`src/rtl/tbd_pkg.sv`:
```
// Shared types for the target box detector: coordinate width and the box slot record.
package tbd_pkg;
  localparam int COORD_W = 10;

  typedef logic [COORD_W-1:0] coord_t;
  typedef logic [COORD_W:0]   coord_ext_t;

  typedef struct packed {
    logic   valid;
    coord_t xmin;
    coord_t xmax;
    coord_t ymin;
    coord_t ymax;
  } box_t;

  // Zero-extend so +GAP / +1 comparisons cannot wrap.
  function automatic coord_ext_t ext(input coord_t c);
    return {1'b0, c};
  endfunction
endpackage

```
`src/rtl/run_extractor.sv`:
```
// Frame/line edge detection, pixel coordinates and horizontal foreground run capture.
module run_extractor
  import tbd_pkg::*;
#(
  parameter coord_t IMG_HDISP = 10'd640,
  parameter coord_t IMG_VDISP = 10'd480
) (
  input  logic   clk,
  input  logic   rst_n,
  input  logic   vsync,
  input  logic   href,
  input  logic   clken,
  input  logic   pix_bit,
  output logic   frame_start,
  output logic   frame_end,
  output logic   run_vld,
  output coord_t run_start,
  output coord_t run_end,
  output coord_t run_y
);
  localparam coord_t ONE   = coord_t'(1);
  localparam coord_t X_MAX = IMG_HDISP - ONE;
  localparam coord_t Y_MAX = IMG_VDISP - ONE;

  logic   vsync_d, href_d, frame_act, run_open;
  coord_t x, y, open_start, open_end;
  logic   vsync_rise, vsync_fall, href_fall, pix, close_pix, close_line, close;

  assign vsync_rise = vsync && !vsync_d;
  assign vsync_fall = !vsync && vsync_d;
  assign href_fall  = !href && href_d;
  assign pix        = frame_act && vsync && href && clken;
  assign close_pix  = pix && !pix_bit && run_open;
  // A run still open at line end or frame end is closed at the last foreground x.
  assign close_line = frame_act && run_open && (href_fall || vsync_fall);
  assign close      = close_pix || close_line;

  always_ff @(posedge clk or negedge rst_n) begin
    if (!rst_n) begin
      vsync_d     <= 1'b1;
      href_d      <= 1'b0;
      frame_act   <= 1'b0;
      run_open    <= 1'b0;
      x           <= '0;
      y           <= '0;
      open_start  <= '0;
      open_end    <= '0;
      frame_start <= 1'b0;
      frame_end   <= 1'b0;
      run_vld     <= 1'b0;
      run_start   <= '0;
      run_end     <= '0;
      run_y       <= '0;
    end else begin
      vsync_d     <= vsync;
      href_d      <= href;
      frame_start <= vsync_rise;
      frame_end   <= vsync_fall && frame_act;
      run_vld     <= close;

      if (vsync_rise)      frame_act <= 1'b1;
      else if (vsync_fall) frame_act <= 1'b0;

      if (href_fall)                         x <= '0;
      else if (href && clken && x != X_MAX)  x <= x + ONE;

      if (vsync_rise)                     y <= '0;
      else if (href_fall && y != Y_MAX)   y <= y + ONE;

      if (close) begin
        run_start <= open_start;
        run_end   <= open_end;
        run_y     <= y;
      end

      if (vsync_rise || close) begin
        run_open <= 1'b0;
      end else if (pix && pix_bit) begin
        if (!run_open) begin
          run_open   <= 1'b1;
          open_start <= x;
        end
        open_end <= x;
      end
    end
  end
endmodule

```
`src/rtl/target_box_detector.sv`:
```
// Merges foreground runs into up to MAX_TARGET bounding boxes and publishes them at frame end.
module target_box_detector
  import tbd_pkg::*;
#(
  parameter logic [9:0] IMG_HDISP  = 10'd640,
  parameter logic [9:0] IMG_VDISP  = 10'd480,
  parameter int         MAX_TARGET = 8,
  parameter int         GAP        = 2
) (
  input  logic                          sys_clk,
  input  logic                          sys_rst_n,
  input  logic                          per_frame_vsync,
  input  logic                          per_frame_href,
  input  logic                          per_frame_clken,
  input  logic                          per_img_Bit,
  output logic [MAX_TARGET*COORD_W-1:0] box_xmin,
  output logic [MAX_TARGET*COORD_W-1:0] box_xmax,
  output logic [MAX_TARGET*COORD_W-1:0] box_ymin,
  output logic [MAX_TARGET*COORD_W-1:0] box_ymax,
  output logic [MAX_TARGET-1:0]         box_mask,
  output logic                          box_overflow,
  output logic                          frame_done
);
  localparam coord_ext_t GAP_W = GAP[COORD_W:0];
  localparam coord_ext_t ONE_W = coord_ext_t'(1);

  logic   frame_start, frame_end, run_vld;
  coord_t run_start, run_end, run_y;

  run_extractor #(
    .IMG_HDISP (IMG_HDISP),
    .IMG_VDISP (IMG_VDISP)
  ) u_run (
    .clk         (sys_clk),
    .rst_n       (sys_rst_n),
    .vsync       (per_frame_vsync),
    .href        (per_frame_href),
    .clken       (per_frame_clken),
    .pix_bit     (per_img_Bit),
    .frame_start (frame_start),
    .frame_end   (frame_end),
    .run_vld     (run_vld),
    .run_start   (run_start),
    .run_end     (run_end),
    .run_y       (run_y)
  );

  box_t [MAX_TARGET-1:0] slots, slots_nxt;
  logic [MAX_TARGET-1:0] match, hit_sel, free_sel;
  logic                  hit_found, free_found, ovf, ovf_nxt;

  for (genvar i = 0; i < MAX_TARGET; i++) begin : g_match
    assign match[i] = slots[i].valid
                   && (ext(run_start) <= ext(slots[i].xmax) + GAP_W)
                   && (ext(run_end) + GAP_W >= ext(slots[i].xmin))
                   && (ext(run_y) <= ext(slots[i].ymax) + ONE_W);
  end

  // Priority select: lowest matching slot and lowest free slot.
  always_comb begin
    hit_sel    = '0;
    free_sel   = '0;
    hit_found  = 1'b0;
    free_found = 1'b0;
    for (int i = 0; i < MAX_TARGET; i++) begin
      hit_sel[i]  = match[i] && !hit_found;
      hit_found   = hit_found || match[i];
      free_sel[i] = !slots[i].valid && !free_found;
      free_found  = free_found || !slots[i].valid;
    end
  end

  // Only the lowest match absorbs the run; other overlapping boxes stay separate.
  always_comb begin
    slots_nxt = slots;
    ovf_nxt   = ovf;
    if (run_vld) begin
      for (int i = 0; i < MAX_TARGET; i++) begin
        if (hit_found) begin
          if (hit_sel[i]) begin
            if (run_start < slots[i].xmin) slots_nxt[i].xmin = run_start;
            if (run_end > slots[i].xmax)   slots_nxt[i].xmax = run_end;
            slots_nxt[i].ymax = run_y;
          end
        end else if (free_sel[i]) begin
          slots_nxt[i] = '{valid: 1'b1, xmin: run_start, xmax: run_end,
                           ymin: run_y, ymax: run_y};
        end
      end
      if (!hit_found && !free_found) ovf_nxt = 1'b1;
    end
  end

  // At frame end the run committed this cycle is forwarded straight into the published boxes.
  always_ff @(posedge sys_clk or negedge sys_rst_n) begin
    if (!sys_rst_n) begin
      slots        <= '0;
      ovf          <= 1'b0;
      box_xmin     <= '0;
      box_xmax     <= '0;
      box_ymin     <= '0;
      box_ymax     <= '0;
      box_mask     <= '0;
      box_overflow <= 1'b0;
      frame_done   <= 1'b0;
    end else begin
      frame_done <= frame_end;
      if (frame_end) begin
        for (int i = 0; i < MAX_TARGET; i++) begin
          box_xmin[i*COORD_W +: COORD_W] <= slots_nxt[i].xmin;
          box_xmax[i*COORD_W +: COORD_W] <= slots_nxt[i].xmax;
          box_ymin[i*COORD_W +: COORD_W] <= slots_nxt[i].ymin;
          box_ymax[i*COORD_W +: COORD_W] <= slots_nxt[i].ymax;
          box_mask[i]                    <= slots_nxt[i].valid;
        end
        box_overflow <= ovf_nxt;
      end
      if (frame_end || frame_start) begin
        slots <= '0;
        ovf   <= 1'b0;
      end else begin
        slots <= slots_nxt;
        ovf   <= ovf_nxt;
      end
    end
  end
endmodule

```
`config.mk`:
```
export PLATFORM = ihp-sg13g2
export DESIGN_NAME = target_box_detector
export DESIGN_NICKNAME = d
export VERILOG_FILES = /design/src/rtl/tbd_pkg.sv /design/src/rtl/run_extractor.sv /design/src/rtl/target_box_detector.sv
export SDC_FILE = /design/constraint.sdc
export NUM_CORES = 2
export LEC_CHECK = 0
export BUFFER_PORTS_ARGS = -buffer_cell sg13g2_buf_2
export CAP_MARGIN = 40
export CORE_UTILIZATION = 62
export CTS_BUF_LIST = sg13g2_buf_2
export DETAILED_ROUTE_END_ITERATION = 7
export PLACE_DENSITY = 0.91
export SYNTH_ARGS = -nofsm -noshare
export SYNTH_HDL_FRONTEND = slang
export SYNTH_SLANG_ARGS = --single-unit
export TNS_END_PERCENT = 30
```
`constraint.sdc`:
```
create_clock -name sys_clk -period 6 [get_ports sys_clk]
set_input_delay 0.9 -clock sys_clk [delete_from_list [all_inputs] [get_ports sys_clk]]
set_output_delay 0.9 -clock sys_clk [all_outputs]
set_load 0.01 [all_outputs]
```
==> metrics <==
status=finished with violations; failing checks=fanout limit; area of the die=about 150000 µm²; RSZ-0062 raised after global routing=false; Hold Path Class=flop to flop; FILL cells=slightly below 6000; initial DRC count=between 4000 and 5000; FF+latch area=36100 µm²; Well Taps=0; PostCTS Resize Cnt=0; routed len/inst=around 36 µm; clock sinks=736; Initial Utilization=0.626; Final #Nets=5258; fin util=0.649; Critical Path RT=between 6 and 7 ns; critical path endpoint category=flop; GRT overflow=0; sequential fraction of the synthesis area=0.453; post-route design area=a little over 80000 µm²; Avg Cell Area, Syn=around 17 µm²; Setup TNS=0 ns; Cells after Synth=just under 5000; Max Fanout on Critical Path=8; vias=roughly 39000; worst vdd ir=~3.7 mV; pwr/cell area=around 140 nW/µm²; RePlAce Congestion=between 0.5 and 0.6; Cell Rows=between 90 and 100; setup violators final=0; vias in the first global route=between 30000 and 40000; H-Tree Depth=5; Max Clock Skew=just over 0.07 ns; post-DR vias/cell=7.26; largest net degree at the start of global routing=17; gr usage total=0.154; chip width=a little under 400 µm; first-pass GRT wire length=between 200 and 300 mm; port buffer count=about 340; clk buf depth=4; total iterations of the first detailed-routing run=5; part of the cycle the worst path needs=0.721; Max-slew headroom=0.652; leakage=between 3000 and 4000 nW; share of cells above drive strength 1=0.121; setup repair bufs after CTS=0; worst skew pair latency=about 0.77 ns; yosys warns=1; max-slew violations=0; Final ANT Viol Nets=0; I/O pin count=approximately 340; DRC viols=0; Tmin final=4.33 ns; CP arrival=around 4.9 ns; Detailed Route WL=approximately 190 mm; Max Freq=around 0.23 GHz; Worst setup SP type=flop; Mapped Area=79600 µm²; Slew @ Worst Pin=0.872 ns; Root Buffer Master=buf_2; CTS Buf Count=between 200 and 250; CTS tree=done; dpl hpwl=148 mm; Seq cells post-synth=~740; Inserted Diodes=0; DP Area=about 80000 µm²; Worst-path clk slew=around 0.060 ns; max-fanout violation count=1; max-cap viol count=0; Mapped Nets=4811; final hold vios=0; critical path class=flop to flop; initial antenna violation count=0; hold buffer count at CTS=0; Core Area=approximately 130000 µm²; area of the multi-input gates=around 36000 µm²; Synth cell types=39; Layout Area Growth over Synthesis=3.68%; Die Y=393 µm
-- area by class of cell --
| class | count | share of cell area |
|---|---|---|
| Clock inverter | 83 | 0.00624 |
| Inverter | 177 | 0.0118 |
| Multi-Input combinational cell | 3231 | 0.435 |
| Timing Repair Buffer | 892 | 0.0858 |
| Sequential cell | 736 | 0.437 |
| Clock buffer | 219 | 0.0241 |
-- synthesized netlist by cell type (all sizes together) --
cell type / number / area share
and3: 25 / 0.0040
a221oi: 153 / 0.028
a21o: 51 / 0.0081
nand3b: 22 / 0.0035
nand2b: 109 / 0.012
inv: 177 / 0.012
a21oi: 257 / 0.030
and2: 321 / 0.037
and4: 28 / 0.0051
nand4: 51 / 0.0070
xnor2: 68 / 0.012
xor2: 38 / 0.0069
nor3: 98 / 0.012
or2: 51 / 0.0058
nor2: 293 / 0.027
dfrbpq: 736 / 0.45
nor4: 35 / 0.0053
a22oi: 100 / 0.014
or4: 13 / 0.0024
nand2: 311 / 0.029
mux2: 563 / 0.13
buf: 661 / 0.084
o21ai: 431 / 0.049
or3: 9 / 0.0014
nor2b: 100 / 0.011
nand3: 104 / 0.012
-- stage by stage --
step           setup WS [ns]  power [mW]  hold WS (ns)  instances
6_report                1.67        11.4         0.249       5338
5_1_grt                 1.48        11.7         0.105       5338
4_1_cts                 1.86        11.2         0.220       5338
3_5_place_dp            1.90        9.32         0.273       5036
3_3_place_gp            1.93        9.25         0.267       5036
2_1_floorplan           3.34        8.54         0.191       4805
-- placed cells by master (no fill, tap or decap), drive strengths merged --
cell type / n
nor2: 293
buf: 1111
dfrbpq: 736
xnor2: 68
nand3: 104
nand2b: 109
nand3b: 22
nand4: 51
inv: 260
a21oi: 257
nor3: 98
mux2: 563
a22oi: 100
nor2b: 100
xor2: 38
or2: 51
and3: 25
and2: 321
a221oi: 153
o21ai: 431
nor4: 35
a21o: 51
or4: 13
and4: 28
or3: 9
nand2: 311
-- power breakdown --
group / total [mW] / internal (mW) / switching [mW]
Clock: 2.05 / 0.773 / 1.28
Combinational: 2.36 / 0.683 / 1.68
Sequential: 6.96 / 6.80 / 0.158
Total: 11.4 / 8.26 / 3.11
-- metal layers --
layer | GRT usage | wire, µm | vias up
Metal5 | 0.00389 | 2710 | -
Metal4 | 0.0214 | 20200 | 189
Metal3 | 0.247 | 83900 | 2808
Metal2 | 0.357 | 84100 | 17900
Metal1 | - | - | 17900
-- cell families (layout without fill, tap and decap cells) --
family,Yosys count,count (layout),synth area share
DFF,736,736,0.453
buffers and inverters,838,1371,0.0959
xor gates and xnor gates,106,106,0.0193
muxes,563,563,0.128
and+or+nand+nor,1570,1570,0.175
AOI/OAI and AO/OA,992,992,0.129
-- registers in the layout, indices dropped and copies added (netlist names), 8 cells and up --
register	count
slots	328
box_xmax	80
box_xmin	80
box_ymax	80
box_ymin	80
u_run.open_end	10
u_run.open_start	10
u_run.run_end	10
u_run.run_start	10
u_run.run_y	10
u_run.x	10
u_run.y	10
box_mask	8
-- critical path, cell delays in order (launching register included) --
cell and delay [ns]:
dfrbpq_1 0.23, buf_1 0.20, and4_1 0.28, buf_1 0.20, nand2_1 0.26, buf_1 0.22
a22oi_1 0.13, a21oi_1 0.08, or3_1 0.14, o21ai_1 0.14, nor4_2 0.10, a221oi_1 0.35
nand4_1 0.83, nand2_2 0.37, buf_1 0.31, mux2_1 0.24, mux2_1 0.12
-- path summary, 6_finish.rpt --
| check | start | to | slack [ns] | cells after the start |
|---|---|---|---|---|
| worst max-delay path | u_run.run_end[4] | box_ymax[63] | 1.67 | 16 |
| worst min-delay path | u_run.open_end[0] | u_run.run_end[0] | 0.25 | 2 |
| min in group asynchronous | sys_rst_n | box_xmax[54] | 0.49 | 1 |
| worst min register to register | u_run.open_end[0] | u_run.run_end[0] | 0.25 | 2 |
| worst max register to register | u_run.run_end[4] | box_ymax[63] | 1.67 | 16 |
| max in group asynchronous | sys_rst_n | slots[15] | 3.85 | 8 |
Power figures use the tool's default switching activity.
